## config.mk

```make
export PLATFORM = asap7
export DESIGN_NAME = nyan_synth
export DESIGN_NICKNAME = d
export VERILOG_FILES = /design/src/rtl/nyan_synth_pkg.sv /design/src/rtl/nyan_synth_voice.sv /design/src/rtl/nyan_synth.sv
export SDC_FILE = /design/constraint.sdc
export NUM_CORES = 1
export LEC_CHECK = 0
export BUFFER_PORTS_ARGS = -buffer_cell BUFx4_ASAP7_75t_R
export CAP_MARGIN = 20
export CORE_MARGIN = 2.5
export CORE_UTILIZATION = 30
export CORNER = BC
export CTS_CLUSTER_SIZE = 14
export DETAILED_ROUTE_END_ITERATION = 7
export GPL_ROUTABILITY_DRIVEN = 0
export GPL_TIMING_DRIVEN = 0
export PLACE_DENSITY = 0.58
export SYNTH_ARGS = -nofsm -noshare
export SYNTH_HDL_FRONTEND = slang
export SYNTH_SLANG_ARGS = --single-unit
```

## constraint.sdc

```tcl
# times in ps, capacitances in fF
create_clock -name clk -period 570 [get_ports clk]
set_input_delay 28.5 -clock clk [delete_from_list [all_inputs] [get_ports clk]]
set_output_delay 28.5 -clock clk [all_outputs]
set_load 0.5 [all_outputs]
```

## src/rtl/nyan_synth_pkg.sv

```systemverilog
// Shared constants and types for the nyan_synth chiptune sequencer.
// A song step word holds {trigger, octave[1:0], note[2:0]} for one voice.
package nyan_synth_pkg;

    localparam int unsigned STEP_W   = 6;
    localparam int unsigned TRIG_BIT = 5;
    localparam int unsigned OCT_HI   = 4;
    localparam int unsigned OCT_LO   = 3;
    localparam int unsigned NOTE_HI  = 2;
    localparam int unsigned NOTE_LO  = 0;

    localparam logic [7:0] NOTE_INC [0:7] = '{
        8'd67, 8'd75, 8'd84, 8'd89, 8'd100, 8'd112, 8'd126, 8'd134
    };

    typedef struct packed {
        logic       trig;
        logic [1:0] oct;
        logic [2:0] note;
    } step_t;

    typedef enum logic {
        WAVE_SQUARE  = 1'b0,
        WAVE_PULSE25 = 1'b1
    } wave_e;

    function automatic step_t unpack_step(input logic [STEP_W-1:0] word);
        step_t s;
        s.trig = word[TRIG_BIT];
        s.oct  = word[OCT_HI:OCT_LO];
        s.note = word[NOTE_HI:NOTE_LO];
        return s;
    endfunction

    // Octave 3 folds onto octave 2 so the tap bits stay inside narrow accumulators.
    function automatic logic [1:0] eff_oct(input logic [1:0] oct);
        return (oct == 2'd3) ? 2'd2 : oct;
    endfunction

endpackage

```

## src/rtl/nyan_synth_voice.sv

```systemverilog
// One square/pulse voice: phase accumulator, decaying envelope and waveform tap.
// Step fields latch on load; a trigger in the loaded word reloads the envelope.
module nyan_synth_voice
    import nyan_synth_pkg::*;
#(
    parameter int unsigned PHASE_W = 16,
    parameter int unsigned VOL_W   = 6,
    parameter logic [2:0]  SHIFT   = 3'd2
)(
    input  logic              clk,
    input  logic              rst,
    input  logic              i_restart,
    input  logic              i_sample,
    input  logic              i_decay,
    input  logic              i_load,
    input  logic [STEP_W-1:0] i_step,
    input  logic              i_pulse25,
    output logic [VOL_W-1:0]  o_vol,
    output logic              o_wave
);

    logic [PHASE_W-1:0] r_phase;
    logic [VOL_W-1:0]   r_vol;
    logic [1:0]         r_oct;
    logic [2:0]         r_note;

    step_t      w_new;
    logic [1:0] w_oct;
    logic       w_b;
    logic       w_lo;

    assign w_new = unpack_step(i_step);
    assign w_oct = eff_oct(r_oct);

    always_ff @(posedge clk or posedge rst) begin
        if (rst) begin
            r_phase <= '0;
            r_vol   <= '0;
            r_oct   <= '0;
            r_note  <= '0;
        end else if (i_restart) begin
            r_phase <= '0;
            r_vol   <= '0;
            r_oct   <= '0;
            r_note  <= '0;
        end else begin
            if (i_sample)
                r_phase <= r_phase + PHASE_W'(NOTE_INC[r_note]);
            if (i_load) begin
                r_oct  <= w_new.oct;
                r_note <= w_new.note;
            end
            // A trigger wins over a coincident decay tick.
            if (i_load && w_new.trig)
                r_vol <= '1;
            else if (i_decay)
                r_vol <= r_vol - (r_vol >> SHIFT);
        end
    end

    always_comb begin
        w_b  = r_phase[PHASE_W-1];
        w_lo = r_phase[PHASE_W-2];
        case (w_oct)
            2'd1: begin
                w_b  = r_phase[PHASE_W-2];
                w_lo = r_phase[PHASE_W-3];
            end
            2'd2: begin
                w_b  = r_phase[PHASE_W-3];
                w_lo = r_phase[PHASE_W-4];
            end
            default: ;
        endcase
    end

    assign o_vol  = r_vol;
    assign o_wave = (wave_e'(i_pulse25) == WAVE_PULSE25) ? (w_b & w_lo) : w_b;

endmodule

```

## src/rtl/nyan_synth.sv

```systemverilog
// Multi-voice chiptune sequencer: song stepping on tick strobes, voice mix,
// and a first-order PWM DAC whose carry is the output pin.
module nyan_synth
    import nyan_synth_pkg::*;
#(
    parameter int unsigned VOICES         = 2,
    parameter int unsigned SONG_LEN       = 288,
    parameter int unsigned TICKS_PER_STEP = 6,
    parameter int unsigned PHASE_W        = 16,
    parameter int unsigned VOL_W          = 6,
    parameter logic [3*VOICES-1:0] DECAY_SHIFTS = {3'd3, 3'd2},
    localparam int unsigned AW = $clog2(SONG_LEN),
    localparam int unsigned MW = VOL_W + $clog2(VOICES)
)(
    input  logic                     clk,
    input  logic                     reset,
    input  logic                     sample_stb,
    input  logic                     tick_stb,
    input  logic                     run,
    input  logic                     restart,
    input  logic [VOICES-1:0]        mute,
    input  logic [VOICES-1:0]        pulse25,
    output logic [AW-1:0]            song_addr,
    input  logic [STEP_W*VOICES-1:0] song_data,
    output logic                     step_stb,
    output logic [MW-1:0]            sample,
    output logic                     pwm_out
);

    localparam int unsigned TW = (TICKS_PER_STEP > 1) ? $clog2(TICKS_PER_STEP) : 1;

    logic [TW-1:0] r_tick_ctr;
    logic [AW-1:0] r_song_addr;
    logic          r_load_pending;
    logic          r_step_stb;
    logic [MW-1:0] r_accum;
    logic          r_pwm;

    logic             w_tick;
    logic             w_adv;
    logic             w_decay;
    logic             w_load;
    logic             w_sample;
    logic [MW-1:0]    w_mix;
    logic [MW:0]      w_pwm_sum;
    logic [VOL_W-1:0] w_vol  [VOICES];
    logic [VOICES-1:0] w_wave;

    assign w_tick   = run & tick_stb;
    assign w_adv    = w_tick & (r_tick_ctr == TW'(TICKS_PER_STEP - 1));
    assign w_decay  = w_tick & ~w_adv & ~restart;
    assign w_load   = run & r_load_pending & ~restart;
    assign w_sample = run & sample_stb & ~restart;

    always_ff @(posedge clk or posedge reset) begin
        if (reset) begin
            r_tick_ctr     <= '0;
            r_song_addr    <= AW'(SONG_LEN - 1);
            r_load_pending <= 1'b0;
            r_step_stb     <= 1'b0;
        end else if (restart) begin
            r_tick_ctr     <= '0;
            r_song_addr    <= AW'(SONG_LEN - 1);
            r_load_pending <= 1'b0;
            r_step_stb     <= 1'b0;
        end else begin
            r_step_stb <= w_load;
            if (w_adv) begin
                r_tick_ctr     <= '0;
                r_song_addr    <= (r_song_addr == AW'(SONG_LEN - 1)) ? '0 : r_song_addr + 1'b1;
                r_load_pending <= 1'b1;
            end else begin
                if (w_tick)
                    r_tick_ctr <= r_tick_ctr + 1'b1;
                if (w_load)
                    r_load_pending <= 1'b0;
            end
        end
    end

    for (genvar g = 0; g < VOICES; g++) begin : g_voice
        nyan_synth_voice #(
            .PHASE_W (PHASE_W),
            .VOL_W   (VOL_W),
            .SHIFT   (DECAY_SHIFTS[3*g +: 3])
        ) u_voice (
            .clk       (clk),
            .rst       (reset),
            .i_restart (restart),
            .i_sample  (w_sample),
            .i_decay   (w_decay),
            .i_load    (w_load),
            .i_step    (song_data[STEP_W*g +: STEP_W]),
            .i_pulse25 (pulse25[g]),
            .o_vol     (w_vol[g]),
            .o_wave    (w_wave[g])
        );
    end

    always_comb begin
        w_mix = '0;
        for (int unsigned v = 0; v < VOICES; v++) begin
            if (w_wave[v] && !mute[v])
                w_mix = w_mix + MW'(w_vol[v]);
        end
    end

    // The adder carry is the 1-bit DAC output; accum keeps running across restart.
    assign w_pwm_sum = {1'b0, r_accum} + {1'b0, w_mix};

    always_ff @(posedge clk or posedge reset) begin
        if (reset) begin
            r_accum <= '0;
            r_pwm   <= 1'b0;
        end else begin
            r_accum <= w_pwm_sum[MW-1:0];
            r_pwm   <= w_pwm_sum[MW];
        end
    end

    assign song_addr = r_song_addr;
    assign step_stb  = r_step_stb;
    assign sample    = w_mix;
    assign pwm_out   = r_pwm;

endmodule

```

## asap7_excerpts/config.mk

```make
# Some lines of asap7/config.mk
# A value set with ?= is a default, which the design's own settings replace.
export DONT_USE_CELLS          = *x1p*_ASAP7* *xp*_ASAP7*
export DONT_USE_CELLS          += SDF* ICG*
export IO_PLACER_H             ?= M4
export IO_PLACER_V             ?= M5
export MIN_ROUTING_LAYER       ?= M2
export MIN_CLK_ROUTING_LAYER   ?= M4
export MAX_ROUTING_LAYER       ?= M7
```

## asap7_excerpts/tech.lef

```lef
# Some lines of asap7/lef/asap7_tech_1x_201209.lef
LAYER M2
  TYPE ROUTING ;
  DIRECTION HORIZONTAL ;
  WIDTH 0.018 ;
  PITCH 0.045 0.036 ;
END M2
LAYER M3
  TYPE ROUTING ;
  DIRECTION VERTICAL ;
  PITCH 0.036 ;
  WIDTH 0.018 ;
END M3
LAYER M4
  TYPE ROUTING ;
  DIRECTION HORIZONTAL ;
  PITCH 0.048 ;
  WIDTH 0.024 ;
END M4
LAYER M5
  TYPE ROUTING ;
  DIRECTION VERTICAL ;
  PITCH 0.048 ;
  WIDTH 0.024 ;
END M5
LAYER M6
  TYPE ROUTING ;
  DIRECTION HORIZONTAL ;
  PITCH 0.064 ;
  WIDTH 0.032 ;
END M6
LAYER M7
  TYPE ROUTING ;
  DIRECTION VERTICAL ;
  PITCH 0.064 ;
  WIDTH 0.032 ;
  TYPE ROUTING ;
  DIRECTION VERTICAL ;
END M7
# Some lines of asap7/lef/asap7sc7p5t_28_R_1x_220121a.lef
SITE asap7sc7p5t
  CLASS CORE ;
  SIZE 0.054 BY 0.270 ;
END asap7sc7p5t
```

## asap7_excerpts/setRC.tcl

```tcl
# Some lines of asap7/setRC.tcl
# kohm/um and fF/um, for estimates until the routed wires are extracted.
set_layer_rc -layer M2 -resistance 4.62311E-02 -capacitance 1.84542E-01
set_layer_rc -layer M3 -resistance 3.63251E-02 -capacitance 1.53955E-01
set_layer_rc -layer M4 -resistance 2.03083E-02 -capacitance 1.89434E-01
set_layer_rc -layer M5 -resistance 1.93005E-02 -capacitance 1.71593E-01
set_layer_rc -layer M6 -resistance 1.18619E-02 -capacitance 1.76146E-01
set_layer_rc -layer M7 -resistance 1.25311E-02 -capacitance 1.47030E-01
set_wire_rc -signal -resistance 3.23151E-02 -capacitance 1.73323E-01
set_wire_rc -clock -resistance 5.13971E-02 -capacitance 1.44549E-01
```

## asap7_excerpts/cells.lib

```liberty
/* Parts of the Liberty data used for synthesis and timing (excerpt, values as in the source).
   Cells: for some kinds of gate, the type with the most instances after synthesis of run 1. It also
   covers part of the worst setup path after synthesis of run 1. Delay tables are given for some
   arcs of that path, cut to the rows and columns near its slews and loads. Of an arc's conditions,
   only those that set its delay on the path are kept. The other tables are samples, cut to their
   first index points. All files have the units and conditions of the first. Other cells, attributes
   and tables are omitted. */
/* asap7/lib/NLDM/asap7sc7p5t_INVBUF_RVT_FF_nldm_220122.lib.gz */
library (asap7sc7p5t_INVBUF_RVT_FF_nldm_211120) {
  delay_model : table_lookup;
  capacitive_load_unit (1,ff);
  leakage_power_unit : "1pW";
  time_unit : "1ps";
  voltage_unit : "1V";
  input_threshold_pct_fall : 50;
  input_threshold_pct_rise : 50;
  nom_temperature : 0;
  nom_voltage : 0.77;
  output_threshold_pct_fall : 50;
  output_threshold_pct_rise : 50;
  slew_lower_threshold_pct_fall : 10;
  slew_lower_threshold_pct_rise : 10;
  slew_upper_threshold_pct_fall : 90;
  slew_upper_threshold_pct_rise : 90;
  operating_conditions (PVT_0P77V_0C) {
    process : 1;
    temperature : 0;
    voltage : 0.77;
  }
  cell (INVx1_ASAP7_75t_R) {
    area : 0.04374;
    leakage_power () {
      value : 32.6162;
    }
    pin (Y) {
      direction : output;
      function : "!A";
    }
    pin (A) {
      direction : input;
      capacitance : 0.683716;
    }
  }
}
/* asap7/lib/NLDM/asap7sc7p5t_OA_RVT_FF_nldm_211120.lib.gz */
library (asap7sc7p5t_OA_RVT_FF_nldm_211120) {
  lu_table_template (delay_template_7x7_x1) {
    variable_1 : input_net_transition;
    variable_2 : total_output_net_capacitance;
  }
  cell (OA211x2_ASAP7_75t_R) {
    area : 0.11664;
    pin (Y) {
      direction : output;
      function : "(A1 * B * C) + (A2 * B * C)";
      timing () {
        related_pin : "B";
        timing_sense : positive_unate;
        timing_type : combinational;
        when : "(A1 * !A2 * C)";
        cell_rise (delay_template_7x7_x1) {
          index_1 ("20, 40, 80");
          index_2 ("1.44, 2.88");
          values ( \
            "23.1398, 26.0131", \
            "26.4805, 29.3783", \
            "31.1731, 34.1676" \
          );
        }
      }
    }
    pin (A1) {
      direction : input;
      capacitance : 0.541166;
    }
    pin (A2) {
      direction : input;
      capacitance : 0.570419;
    }
    pin (B) {
      direction : input;
      capacitance : 0.437017;
    }
    pin (C) {
      direction : input;
      capacitance : 0.447261;
    }
  }
}
/* asap7/lib/NLDM/asap7sc7p5t_SIMPLE_RVT_FF_nldm_211120.lib.gz */
library (asap7sc7p5t_SIMPLE_RVT_FF_nldm_250407) {
  lu_table_template (delay_template_7x7) {
    variable_1 : input_net_transition;
    variable_2 : total_output_net_capacitance;
  }
  cell (AND2x2_ASAP7_75t_R) {
    area : 0.08748;
    pin (Y) {
      direction : output;
      function : "(A * B)";
      timing () {
        related_pin : "B";
        timing_sense : positive_unate;
        timing_type : combinational;
        cell_rise (delay_template_7x7) {
          index_1 ("5, 10, 20");
          index_2 ("1.44, 2.88");
          values ( \
            "14.5526, 17.064", \
            "16.0074, 18.5079", \
            "18.674, 21.1732" \
          );
        }
      }
    }
    pin (A) {
      direction : input;
      capacitance : 0.565527;
    }
    pin (B) {
      direction : input;
      capacitance : 0.577011;
    }
  }
  cell (MAJx2_ASAP7_75t_R) {
    area : 0.13122;
    pin (Y) {
      direction : output;
      function : "(A * B) + (A * C) + (B * C)";
      timing () {
        related_pin : "B";
        timing_sense : positive_unate;
        timing_type : combinational;
        when : "(!A * C)";
        cell_rise (delay_template_7x7) {
          index_1 ("20, 40, 80");
          index_2 ("1.44, 2.88");
          values ( \
            "22.6044, 25.1726", \
            "26.9284, 29.5589", \
            "32.6489, 35.3141" \
          );
        }
      }
    }
    pin (A) {
      direction : input;
      capacitance : 0.660089;
    }
    pin (B) {
      direction : input;
      capacitance : 1.2507;
    }
    pin (C) {
      direction : input;
      capacitance : 1.07706;
    }
  }
  cell (OR3x1_ASAP7_75t_R) {
    area : 0.08748;
    cell_leakage_power : 72.8067;
    leakage_power () {
      value : 72.8067;
    }
    pin (Y) {
      direction : output;
      function : "(A) + (B) + (C)";
    }
    pin (A) {
      direction : input;
      capacitance : 0.653695;
    }
    pin (B) {
      direction : input;
      capacitance : 0.613187;
    }
    pin (C) {
      direction : input;
      capacitance : 0.646268;
    }
  }
}
/* asap7/lib/NLDM/asap7sc7p5t_SEQ_RVT_FF_nldm_220123.lib */
library (asap7sc7p5t_SEQ_RVT_FF_nldm_220123) {
  lu_table_template (delay_template_7x7) {
    variable_1 : input_net_transition;
    variable_2 : total_output_net_capacitance;
  }
  power_lut_template (passive_power_template_7x1) {
    variable_1 : input_transition_time;
  }
  cell (DFFASRHQNx1_ASAP7_75t_R) {
    area : 0.37908;
    leakage_power () {
      value : 190.671;
    }
    pin (QN) {
      direction : output;
      function : "IQN";
      timing () {
        related_pin : "CLK";
        timing_sense : non_unate;
        timing_type : rising_edge;
        cell_rise (delay_template_7x7) {
          index_1 ("5, 10");
          index_2 ("2.88, 5.76");
          values ( \
            "46.3054, 55.9834", \
            "47.8334, 57.5094" \
          );
        }
      }
    }
    pin (CLK) {
      direction : input;
      capacitance : 0.503152;
      internal_power () {
        when : "(!D * !RESETN * !SETN * !QN)";
        rise_power (passive_power_template_7x1) {
          index_1 ("5, 10");
          values ( \
            "0.3345, 0.32966" \
          );
        }
      }
    }
    pin (D) {
      direction : input;
      capacitance : 0.623429;
    }
    pin (RESETN) {
      direction : input;
      capacitance : 0.802909;
    }
    pin (SETN) {
      direction : input;
      capacitance : 1.16446;
    }
    ff (IQN,IQNN) {
      clear : "!SETN";
      clocked_on : "CLK";
      next_state : "!D";
      preset : "!RESETN";
    }
  }
}
```

---- Yosys cells after proc, flatten, opt, wreduce, memory -nomap -nowiden ----
Memories as Yosys holds them, arrays and structs flattened.
Index checks and enable logic that the tools add are counted.
word-level totals
  word-level logic and storage cells ...... 103
  memory bits (writable) .................. 0
  output and inout port bits .............. 18
  memories ................................ 2
  bits of input ports ..................... 22
  bits in read-only memories .............. 128
  latch bits .............................. 0
  bits in registers ....................... 76
memories
  name              depth  bits a word  rd ports  clocked after memory_dff  write ports  RTL line                source
  (name not given)  8      8            1         0                         0            nyan_synth_voice.sv:48  r_phase <= r_phase + PHASE_W'(NOTE_INC[r_note]);
  (name not given)  8      8            1         0                         0            nyan_synth_voice.sv:48
operators by class
  multiplexer cells ....................... 42
  magnitude comparators ................... 2
  shift-type cells ........................ 0
  div/mod/pow operators ................... 0
  add/subtract/negate cells ............... 8
  bitwise gates (word level) .............. 14
  equality and inequality tests ........... 8
  multiply operators ...................... 0
  reductions and logical operators ........ 13
operators by type and width
  cell                                                       number
  two-way mux 16 bit                                         4
  two-way mux 6 bit                                          7
  adder 16 x 8 -> 16 bit                                     2
  two-way mux 8 bit                                          4
  two-way mux 9 bit                                          3
  two-way mux 3 bit                                          7
  two-way mux 2 bit                                          6
  nonzero test 3 bit                                         4
  bitwise AND 1 bit                                          10
  adder 9 x 1 -> 9 bit (second input constant)               1
  equality test 9 bit (second input constant)                1
  adder 7 x 7 -> 8 bit                                       1
  equality test 2 bit (second input constant)                4
  greater-or-equal comparator 4 bit (second input constant)  2
  inverter 3 -> 4 bit                                        2
  case mux 1 bit (2 select lines)                            4
  adder 7 x 6 -> 7 bit                                       1
  two-way mux 7 bit                                          1
  two-way mux 1 bit                                          6
  nonzero test 2 bit                                         3
  subtractor 6 x 3 -> 6 bit                                  1
  subtractor 6 x 4 -> 6 bit                                  1
  equality test 2 x 1 -> 1 bit (second input constant)       2
  logical AND 1 bit                                          4
  4 further kinds                                            6

---- Longest topological paths before layout ----
Gate-level depths: netlist of run 1.
  depth after elaboration ................. 11
  depth in mapped cells ................... 19
  gate-level depth less buffers ........... 19

---- Hierarchy ----
Synthesis of run 1 repeated with hierarchy kept, for this count alone.
unflattened totals
  cell total of the unflattened synthesis .. 576
  area, all modules ....................... 81.094 um^2
modules (own cells, without submodules)
  module                                  area an instance (um^2)  cells each  times used
  nyan_synth_voice at g_voice[1].u_voice  29.014                   201         1
  nyan_synth_voice at g_voice[0].u_voice  28.606                   201         1
  nyan_synth                              23.474                   174         1

---- Worst setup path before layout of run 1 ----
OpenSTA, ideal clock, no wires.
  path kind ............................... reg2reg
  start ................................... reg g_voice[1].u_voice.r_note[2]
  end ..................................... reg g_voice[1].u_voice.r_phase[15]
  path buffers ............................ 1
  library setup time ...................... 14.6 ps
  data arrival time ....................... 428.9 ps
  data required time ...................... 555.4 ps
  path slack .............................. 126.5 ps
  stages on the path, launching flop included .. 20
  path through ............................ DFFASRHQNx1 -> BUFx2 -> OA211x2 -> INVx1 -> FAx1 -> INVx1 -> FAx1 -> MAJx2 -> NAND2x1 -> OA21x2 -> OA22x2 -> OA21x2 -> FAx1 -> INVx1 -> OR3x1 -> OR3x1 -> OR3x1 -> OR3x1 -> XOR2x2 -> AND2x2
between the ends
  word-level cells in the longest chain between the ends .. 7
ends and longest elaborated chain
  what                                                   RTL line                source
  start: declaration                                     nyan_synth_voice.sv:25  logic [2:0] r_note;
  start signal: assignment                               nyan_synth_voice.sv:51  r_note <= w_new.note;
  inverter 3 -> 4 bit (implied by the code)              nyan_synth_voice.sv:48
  memory (8 x 8 bit)                                     --
  two-way mux 8 bit (implied by the code) (2 in series)  nyan_synth_voice.sv:48
  adder 16 x 8 -> 16 bit                                 nyan_synth_voice.sv:48
  two-way mux 16 bit                                     nyan_synth_voice.sv:47  if (i_sample)
  two-way mux 16 bit                                     nyan_synth_voice.sv:41  end else if (i_restart) begin
  end signal: assignment                                 nyan_synth_voice.sv:48
  end: declaration                                       nyan_synth_voice.sv:22  logic [PHASE_W-1:0] r_phase;
Every way passes these cells. The select of a mux whose other input is x is not followed.
A chain may end at the register's enable or synchronous reset.

---- Worst setup path after layout of run 1 ----
Ends and elaborated chain as after synthesis.

---- Cells and area after synthesis of run 1, for the excerpt's cell types ----
instances and area
  cell type         number  area of all instances (um^2)
  DFFASRHQNx1       76      28.810
  INVx1             64      2.799
  OR3x1             30      2.624
  AND2x2            23      2.012
  OA211x2           18      2.100
  MAJx2             11      1.443
  other types (30)  266     30.691
  all cells         488     70.480

---- Cell delays on the worst setup path before layout of run 1 ----
OpenSTA, ideal clock, no wires.
launch
  path kind ............................... reg2reg
  launch clock arrival .................... 0.0 ps
arcs
  cell type    arc        transitions   input slew (ps)  output load (fF)  cell delay (ps)
  DFFASRHQNx1  CLK -> QN  rise -> rise  0.0              4.25              49.4
  BUFx2        A -> Y     rise -> rise  35.2             7.07              28.2
  OA211x2      B -> Y     rise -> rise  24.4             0.68              22.4
  INVx1        A -> Y     rise -> fall  8.2              1.65              7.9
  FAx1         CI -> CON  fall -> rise  10.2             0.68              14.8
  INVx1        A -> Y     rise -> fall  27.0             1.65              11.8
  FAx1         CI -> CON  fall -> rise  14.4             2.89              27.8
  MAJx2        B -> Y     rise -> rise  49.4             1.08              27.6
  NAND2x1      B -> Y     rise -> fall  8.7              0.63              5.7
  OA21x2       B -> Y     fall -> fall  6.8              2.28              14.3
  OA22x2       B1 -> Y    fall -> fall  10.3             0.65              18.7
  OA21x2       A2 -> Y    fall -> fall  7.2              1.65              17.9
  FAx1         CI -> CON  fall -> rise  9.3              0.68              14.5
  INVx1        A -> Y     rise -> fall  27.0             1.84              12.5
  OR3x1        B -> Y     fall -> fall  15.3             3.40              29.6
  OR3x1        C -> Y     fall -> fall  21.5             3.40              30.7
  OR3x1        C -> Y     fall -> fall  21.6             3.43              30.8
  OR3x1        C -> Y     fall -> fall  21.8             1.68              25.8
  XOR2x2       B -> Y     fall -> rise  13.9             0.58              25.0
  AND2x2       B -> Y     rise -> rise  6.6              0.62              13.6
end of the path
  data arrival time ....................... 428.9 ps
  data required time ...................... 555.4 ps
  path slack .............................. 126.5 ps

==> impl_metrics.csv, run 1 <==
group,metric,value,unit
setup_path,critPathMaxStageDelay,56,ps
layout,antenna_cells,0,
layout,finalNetCount,668,
floorplan,placeableCoreArea,231,um^2
route,finalWirelength,1430,um
cts,number_of_gates_given_a_new_drive_strength_after_cts,0,
pwr,power_report.internal_total,234,uW
pwr,highest_ir_drop_seen_on_vdd,1.57,mV
pwr,fin_total_pwr,363,uW
setup_path,regToRegSetupSlack,103,ps
synth,synth_area_leader_cell,"DFFASRHQNx1",
sta,worst_clock_skew,3.17,ps
pwr,p_per_area,4310,nW/um^2
cts,clock_slew_seen_by_the_registers_of_the_worst_setup_and_hold_paths,18,ps
route,via_count,4885,
floorplan,die_height,20.3,um
grt,first_pass_grt_wire_length,2330,um
setup_path,cp_data_arrival_time,503,ps
setup_path,crit_fanout,10,
setup_path,crit_family,"simple AND/OR/NAND/NOR gates",
synth,sequential_cell_area_fraction_in_the_yosys_report,40.9,%
synth,yosys-top-cells-area,"DFFASRHQNx1 (41%), FAx1 (5.2%), XNOR2x2 (4.3%)",
grt,maximum_number_of_pins_on_one_net_before_global_route_repair,34,
placement,buffer_ports.inserted,37,
cts,tritoncts,"done",
floorplan,floorplan.die_area,413,um^2
cts,post_cts_hold_buffer_count,15,
run_status,status,"finished, final reports clean",
synth,netlist_instances,488,
route,post-route-drc-count,0,
floorplan,floorplan.initialDensity,30.5,%
pwr,clock_power_share,37.0,%
grt,grt_remaining_overflow,0,
layout,layout-drive-gt1-share,33.6,%
synth,syn-mean-instance-area,0.144,um^2
grt,grt_pass1_vias,4752,
worst_hold_path,hp-class,"in -> async",
cts,clk_root_buffer_cell,"BUFx4",
sta,finalSetupTns,0,ps
layout,commonest_cells_after_routing_fill_and_taps_aside,"DFFASRHQNx1 (76), TIEHIx1 (76), INVx1 (63), BUFx4 (46), BUFx2 (38)",
synth,synth.distinct_cells,36,
setup_path,worst-path-buf-inv,4,
pwr,comb_power_share,20.5,%
setup_path,critPathCaptureType,"register",
cts,postCtsSetupRepairBufs,0,
grt,grtUsageTotal,4.27,%
setup_path,rr_endpoint,"g_voice[1].u_voice.r_phase[15]",
layout,layout_overhead_on_the_synthesized_area,19.5,%
sta,timing.max_slew.rel_slack,79.6,%
route,detail_route.iter0.violations,102,
route,drtAntennaViolNets,0,
setup_path,critical-path-slowest-cell,"DFFASRHQNx1",
setup_path,reg2reg_depth,19,
floorplan,pin_count,40,
setup_path,crit_path_frequent_cell,"OR3x1",
synth,ys_warn_count,1,
route,vias_per_cell,6.56,
route,wire_per_inst,1.92,um
pwr,leakage,0.0450,uW
sta,f_max,2140,MHz
pwr,pwr-share-seq,42.5,%
sta,tightestPinTransition,65.2,ps
placement,hpwl_after_dpl,1090,um
sta,setup_violations,0,
route,first_pass_iters,4,
synth,synth_seq_cells,76,
sta,finalWorstPathRequiredPeriod,467,ps
floorplan,die_x,20.3,um
synth,yosys.area.top_type_share,40.9,%
setup_path,timing.setup.critical_path_class,"reg -> reg",
cts,cts_buffers,9,
pwr,switchingPower,128,uW
floorplan,placement_rows,56,
sta,unrepaired_setup_endpoints_after_global_routing,"no",
sta,timing_hold_violations_final,0,
job,drv_cap,0,
sta,timing_max_transition_violations_final,0,
sta,timing.final.crit_share,82.0,%
pwr,switching_fraction_of_total_power,35.4,%
cts,cts.sinks,76,
setup_path,critical_path.cell_chain,"BUFx2 > OA211x2 > INVx1 > FAx1 > INVx1 > FAx1 > MAJx2 > NAND2x1 > OA21x2 > OA22x2 > OA21x2 > FAx1 > INVx1 > OR3x1 > OR3x1 > OR3x1 > OR3x1 > XOR2x2 > AND2x2",
synth,syn-cell-area,70.5,um^2
setup_path,worst_r2r_startpoint,"g_voice[1].u_voice.r_note[2]",
cts,clock_tree.buffer_depth,2,
cts,htree_num_levels,3,
cts,insertion_delay_to_the_later_sink_of_the_worst_skew_pair,48,ps
setup_path,startpoint_type,"register",
setup_path,critical_path_required,606,ps
worst reg2reg max path, delay by kind of cell (launching register included):
kind                       cells  stage delay, ps
AOI/OAI and AO/OA              4              77
adders and majority gates      4              88
xor gates and xnor gates       1              26
DFF                            1              56
and+or+nand+nor                6             144
buffers and inverters          4              65
synthesized netlist by cell type (all sizes together):
library cell	instances
DFFASRHQN	76
INV	64
OR3	32
NAND2	29
OAI21	26
AO21	25
BUF	24
AND2	23
XNOR2	21
AND3	18
FA	18
OA211	18
NOR2	15
OA21	15
XOR2	14
AO32	12
AO22	11
MAJ	11
OR2	11
AO221	6
OR4	5
AOI21	4
AOI211	2
OA22	2
AND4	1
NAND3	1
OA31	1
OAI22	1
OR5	1
TIEHI	1
flip-flops by register name, summed over array words and instances (netlist names):
name	flops
g_voice.u_voice.r_phase	32
r_load_pending	1
step_stb	1
g_voice.u_voice.r_note	6
pwm_out	1
r_accum	7
g_voice.u_voice.o_vol	12
g_voice.u_voice.r_oct	4
r_tick_ctr	3
song_addr	9
how the worst max path moves through the flow:
stage                                             from                             end  slack (ps)  cells after the start
after floorplan           g_voice[1].u_voice.r_note[2]  g_voice[1].u_voice.r_phase[15]         127                     19
after global placement    g_voice[1].u_voice.r_note[2]  g_voice[1].u_voice.r_phase[15]         109                     19
after detailed placement  g_voice[1].u_voice.r_note[2]  g_voice[1].u_voice.r_phase[15]         106                     19
after CTS                 g_voice[1].u_voice.r_note[2]  g_voice[1].u_voice.r_phase[15]         103                     19
after global routing      g_voice[1].u_voice.r_note[2]  g_voice[1].u_voice.r_phase[15]          89                     19
final                     g_voice[1].u_voice.r_note[2]  g_voice[1].u_voice.r_phase[15]         103                     19
power by group through the flow:
stage               sequential, uW  combinational [uW]  clock, uW
finish                         154                74.4        134
global route                   155                78.5        142
CTS                            154                74.6        137
detailed placement             158                72.1          0
global placement               158                69.2          0
floorplan                      156                58.9          0
per-layer routing:
| layer | track usage (%) | wire, um | up-vias |
|---|---|---|---|
| M1 | - | - | 1813 |
| M2 | 9.35 | 561 | 2812 |
| M3 | 8.46 | 704 | 223 |
| M4 | 1.34 | 107 | 37 |
| M5 | 1.68 | 56 | 0 |
| M6 | 0 | 0 | 0 |
| M7 | 0 | 0 | - |
logic make-up after synthesis:
| group | count (synthesis) | synth area share, % |
|---|---|---|
| adder cells (fa/ha/maj) | 29 | 7.26 |
| buffers and inverters | 88 | 6.58 |
| other | 1 | 0.0621 |
| AND/OR/NAND/NOR | 136 | 17.3 |
| flip-flops | 76 | 40.9 |
| XOR/XNOR | 35 | 8.01 |
| AO/OA/AOI/OAI | 123 | 19.9 |
per-stage QoR:
step	hold slack (ps)	instances	area [um^2]	util [%]	setup slack [ps]
after global placement	45.8	712	80.8	35.0	109
after CTS	4.74	745	84.2	36.4	103
after global routing	4.16	745	84.2	36.4	88.8
final	6.17	745	84.2	36.4	103
after floorplan	30.1	563	73.8	-	127
after detailed placement	44.7	714	81.5	35.3	106
cell type report:
cell class,count,area [um^2]
tie cells,76,3.32
clock inverters,5,0.423
fillers,1123,147
repair buffers,54,5.51
clock buffers,11,1.22
plain buffers,24,1.84
flip-flops and latches,76,28.8
inverters,64,2.81
multi-input cells,323,37.0
well taps,112,3.27
Power figures use the tool's default switching activity.
==> inputs of run 2 (changes only) <==
Settings changed: PLACE_DENSITY 0.58 to 0.59.
Clock period 570 ps to 380 ps, I/O delays scaled along.
==> impl_metrics.csv, run 2 (same netlist as run 1, synthesis figures left out) <==
group,metric,value,unit
sta,tightestPinTransition,59.7,ps
layout,top_register,"g_voice.u_voice.r_phase",
cts,cts_buffers,9,
grt,grt_pass1_vias,4767,
pwr,leakage,0.0527,uW
sta,post-route-worst-setup-slack,-26.7,ps
layout,layout-drive-gt1-share,40.4,%
cts,insertion_delay_to_the_later_sink_of_the_worst_skew_pair,49,ps
grt,first_pass_grt_wire_length,2360,um
grt,maximum_number_of_pins_on_one_net_before_global_route_repair,40,
placement,dpl_cell_area,81.6,um^2
route,finalWirelength,1470,um
placement,hpwl_after_dpl,1070,um
sta,timing.max_slew.rel_slack,81.3,%
sta,finalWorstPathRequiredPeriod,407,ps
layout,multi_input_comb_area,37.1,um^2
pwr,highest_ir_drop_seen_on_vdd,3.25,mV
setup_path,critPathCaptureType,"register",
sta,timing_hold_violations_final,0,
pwr,power_report.internal_total,362,uW
pwr,clock_power_share,37.5,%
layout,register_area,28.8,um^2
sta,timing_max_transition_violations_final,0,
setup_path,startpoint_type,"register",
floorplan,placeableCoreArea,231,um^2
route,drtAntennaViolNets,0,
cts,htree_num_levels,3,
setup_path,crit_fanout,4,
pwr,p_per_area,6230,nW/um^2
floorplan,die_x,20.3,um
sta,f_max,2460,MHz
floorplan,floorplan.initialDensity,30.5,%
floorplan,die_height,20.3,um
layout,final_cell_area,89.3,um^2
sta,setup_violations,4,
layout,largest_register_ff_count,32,
cts,tritoncts,"done",
placement,buffer_ports.inserted,37,
floorplan,floorplan.die_area,413,um^2
worst_hold_path,hp-class,"in -> reg",
route,first_pass_iters,3,
cts,clock_slew_seen_by_the_registers_of_the_worst_setup_and_hold_paths,20,ps
setup_path,cp_data_arrival_time,442,ps
setup_path,timing.setup.critical_path_class,"reg -> reg",
route,wire_per_inst,1.84,um
layout,commonest_cells_after_routing_fill_and_taps_aside,"DFFASRHQNx1 (76), TIEHIx1 (76), INVx1 (60), BUFx2 (50), BUFx4 (46)",
layout,antenna_cells,0,
sta,worst_clock_skew,3.52,ps
run_status,status,"complete, but fails checks",
route,via_count,5110,
route,post-route-drc-count,0,
grt,grtUsageTotal,4.36,%
sta,unrepaired_setup_endpoints_after_global_routing,"yes",
cts,clk_root_buffer_cell,"BUFx4",
pwr,comb_power_share,20.9,%
layout,finalNetCount,721,
layout,layout_overhead_on_the_synthesized_area,26.7,%
pwr,switchingPower,194,uW
run_status,failed_checks,"negative setup slack",
floorplan,pin_count,40,
route,vias_per_cell,6.40,
cts,clock_tree.buffer_depth,2,
pwr,pwr-share-seq,41.5,%
sta,timing.final.crit_share,107,%
cts,cts.sinks,76,
pwr,switching_fraction_of_total_power,34.8,%
route,detail_route.iter0.violations,121,
job,drv_cap,0,
sta,finalSetupTns,-57.2,ps
grt,grt_remaining_overflow,0,
layout,final.fill_count,1085,
floorplan,placement_rows,56,
setup_path,critical_path_required,415,ps
run 2: timing repair:
item                                    CTS  global route
hold buffers                             30             2
resized for setup                        13             1
endpoints found under the hold margin    61             5
endpoints found under the setup margin   10             8
setup buffers                            29             7
pin swaps                                15             6
run 2: power by group through the flow:
| stage | registers [uW] | clock network (uW) | logic [uW] |
|---|---|---|---|
| after floorplan | 235 | 0 | 89.1 |
| after global placement | 237 | 0 | 104 |
| after detailed placement | 237 | 0 | 109 |
| after CTS | 231 | 212 | 116 |
| after global routing | 232 | 221 | 123 |
| final | 231 | 209 | 117 |
run 2: worst paths after layout:
path	endpoint	cells past startpoint	start	slack (ps)
worst max-delay path	g_voice[1].u_voice.r_phase[15]	19	g_voice[1].u_voice.r_note[2]	-27
worst min-delay path	g_voice[1].u_voice.r_note[0]	4	song_data[6]	10
worst max register to register	g_voice[1].u_voice.r_phase[15]	19	g_voice[1].u_voice.r_note[2]	-27
worst min register to register	r_accum[1]	1	r_accum[1]	47
max in group asynchronous	song_addr[2]	6	reset	295
min in group asynchronous	r_accum[6]	5	reset	12
run 2: cell type report:
class	count	area share, %
flip-flops and latches	76	32.3
clock buffers	11	1.49
inverters	64	3.20
tie cells	76	3.72
repair buffers	107	11.2
well taps	112	3.66
plain buffers	24	2.38
clock inverters	5	0.457
multi-input cells	323	41.6
run 2: metrics by stage:
stage | std cells | hold WS (ps) | power, uW | setup slack (ps) | util (%)
after global routing | 798 | 7.20 | 576 | -38.3 | 38.6
after floorplan | 563 | 20.6 | 324 | -55.8 | -
after CTS | 789 | 0.621 | 559 | -26.4 | 38.3
after global placement | 712 | 39.4 | 341 | -78.4 | 35.0
final | 798 | 9.87 | 556 | -26.7 | 38.6
after detailed placement | 714 | 40.0 | 345 | -81.2 | 35.3
run 2: routing by layer:
metal | wire (um) | track usage, % | vias to the layer above | share of wire, %
M1 | - | - | 1921 | -
M2 | 612 | 10.1 | 2937 | 42
M3 | 732 | 8.69 | 226 | 50
M4 | 96 | 1.45 | 26 | 6.5
M5 | 28 | 0.939 | 0 | 1.9
M6 | 0 | 0 | 0 | 0
M7 | 0 | 0 | - | 0
run 2: worst max-delay path, stage by stage (launching register included):
cell and delay (ps):
DFFASRHQNx1 48, BUFx6f 16, OA211x2 20, INVx2 7
FAx1 16, INVx1 12, FAx1 23, MAJx2 23
NAND2x1 6, OA21x2 15, OA22x2 19, OA21x2 18
FAx1 15, INVx1 11, OR3x2 27, OR3x2 26
OR3x2 26, OR3x1 23, XOR2x2 25, AND2x2 14
==> inputs of run 3 (changes only) <==
Clock period 380 ps to 360 ps, I/O delays scaled along.
==> impl_metrics.csv, run 3 (same netlist as run 1, synthesis figures left out) <==
group,metric,value,unit
sta,unrepaired_setup_endpoints_after_global_routing,"yes",
setup_path,startpoint_type,"register",
pwr,highest_ir_drop_seen_on_vdd,2.37,mV
route,detail_route.iter0.violations,133,
cts,tritoncts,"done",
route,finalWirelength,1490,um
floorplan,placement_rows,56,
placement,placed_cells_incl_taps,714,
sta,tightestPinTransition,88.5,ps
run_status,failed_checks,"negative setup slack",
layout,top_register,"g_voice.u_voice.r_phase",
sta,finalWorstPathRequiredPeriod,413,ps
placement,buffer_ports.inserted,37,
floorplan,pin_count,40,
cts,insertion_delay_to_the_later_sink_of_the_worst_skew_pair,48,ps
layout,antenna_cells,0,
floorplan,floorplan.die_area,413,um^2
grt,grt_remaining_overflow,0,
layout,layoutNonFillerInstCount,801,
pwr,p_per_area,6860,nW/um^2
sta,f_max,2420,MHz
setup_path,cp_data_arrival_time,449,ps
route,first_pass_iters,4,
route,drtAntennaViolNets,0,
cts,htree_num_levels,3,
floorplan,die_x,20.3,um
layout,layout_overhead_on_the_synthesized_area,27.5,%
route,wire_per_inst,1.86,um
setup_path,regToRegSetupSlack,-53,ps
floorplan,floorplan.initialDensity,30.5,%
route,m4_length,109,um
sta,post-route-worst-setup-slack,-53.3,ps
layout,finish.utilization,38.9,%
route,via_count,5129,
setup_path,timing.setup.critical_path_class,"reg -> reg",
layout,layout-drive-gt1-share,40.8,%
sta,setup_violations,10,
route,detailroute.wirelength.m3,759,um
worst_hold_path,hp-class,"in -> reg",
route,wirelength_m2,583,um
layout,commonest_cells_after_routing_fill_and_taps_aside,"DFFASRHQNx1 (76), TIEHIx1 (76), INVx1 (59), BUFx2 (50), BUFx4 (46)",
setup_path,critPathCaptureType,"register",
floorplan,die_height,20.3,um
run_status,status,"complete, but fails checks",
cts,cts_buffers,9,
grt,grtUsageTotal,4.47,%
setup_path,crit_fanout,4,
cts,clock_slew_seen_by_the_registers_of_the_worst_setup_and_hold_paths,20,ps
layout,largest_register_ff_count,32,
cts,cts.sinks,76,
cts,clock_tree.buffer_depth,2,
sta,timing_hold_violations_final,0,
placement,dpl_cell_area,81.6,um^2
cts,clk_root_buffer_cell,"BUFx4",
sta,timing.final.crit_share,115,%
grt,grt_pass1_vias,4978,
sta,timing.max_slew.rel_slack,72.4,%
sta,finalSetupTns,-246,ps
grt,maximum_number_of_pins_on_one_net_before_global_route_repair,32,
route,post-route-drc-count,0,
route,vias_per_cell,6.40,
layout,final_cell_area,89.9,um^2
floorplan,placeableCoreArea,231,um^2
grt,first_pass_grt_wire_length,2440,um
layout,finalNetCount,724,
sta,worst_clock_skew,3.35,ps
placement,hpwl_after_dpl,1110,um
sta,timing_max_transition_violations_final,0,
setup_path,critical_path_required,395,ps
pwr,leakage,0.0532,uW
job,drv_cap,0,
==> run 3: cell count changes in the layout (fill, tap and decap cells not counted), sizes merged <==
cell | before | now
INV | 69 | 67
BUF | 142 | 147
==> run 3: worst paths after layout <==
kind	from	endpoint	cells after the start
setup / recovery	g_voice[1].u_voice.r_note[2]	g_voice[1].u_voice.r_phase[15]	19
hold / removal	song_data[2]	g_voice[0].u_voice.r_note[2]	4
setup reg to reg	g_voice[1].u_voice.r_note[2]	g_voice[1].u_voice.r_phase[15]	19
hold reg to reg	r_accum[1]	r_accum[1]	1
max in group asynchronous	reset	song_addr[8]	6
min in group asynchronous	reset	step_stb	4
==> run 3: final cells by class <==
| class | instances | area (um^2) |
|---|---|---|
| Buffer | 23 | 1.92 |
| Clock buffer | 13 | 1.74 |
| Clock inverter | 3 | 0.292 |
| Fill cell | 1137 | 141 |
| Inverter | 64 | 2.87 |
| Multi-Input combinational cell | 323 | 37.2 |
| Sequential cell | 76 | 28.8 |
| Tap cell | 112 | 3.27 |
| Tie cell | 76 | 3.32 |
| Timing Repair Buffer | 111 | 10.4 |
==> run 3: repair_timing <==
item	4_1_cts	5_1_grt
setup endpoints to repair	15	15
setup buffers	24	18
gates cloned	0	0
resized for setup	13	4
hold buffers	30	2
endpoints found under the hold margin	37	3
pin swaps	20	26
==> run 3: routing by layer <==
layer / vias up / GRT usage [%] / part of all wire [%]
M6: 0 / 0 / 0
M3: 230 / 9.31 / 51
M7: - / 0 / 0
M4: 29 / 1.52 / 7.3
M5: 0 / 1.11 / 2.6
M2: 2943 / 9.72 / 39
M1: 1927 / - / -
==> run 3: worst max-delay path: stages (launching register included) <==
cell and delay (ps):
DFFASRHQNx1 50, BUFx6f 17, OA211x2 21, INVx2 7, FAx1 16, INVx1 12, FAx1 23, MAJx2 23
NAND2x1 6, OA21x2 14, OA22x2 19, OA21x2 18, FAx1 16, INVx1 13, OR3x2 27, OR3x2 25
OR3x2 26, OR3x1 25, XOR2x2 25, AND2x2 14
==> run 3: through the flow <==
step | power (uW) | setup slack [ps] | hold WS, ps
detailed placement | 365 | -100 | 38.8
floorplan | 342 | -75.7 | 19.6
finish | 616 | -53.3 | 9.91
CTS | 620 | -52.2 | 0.183
global route | 636 | -64.9 | 7.60
global placement | 361 | -96.0 | 38.0
==> run 3: power breakdown <==
group          switching [uW]  internal (uW)  total (uW)
Sequential               20.9            222         243
Clock                     121            128         249
Combinational            62.5           61.9         124
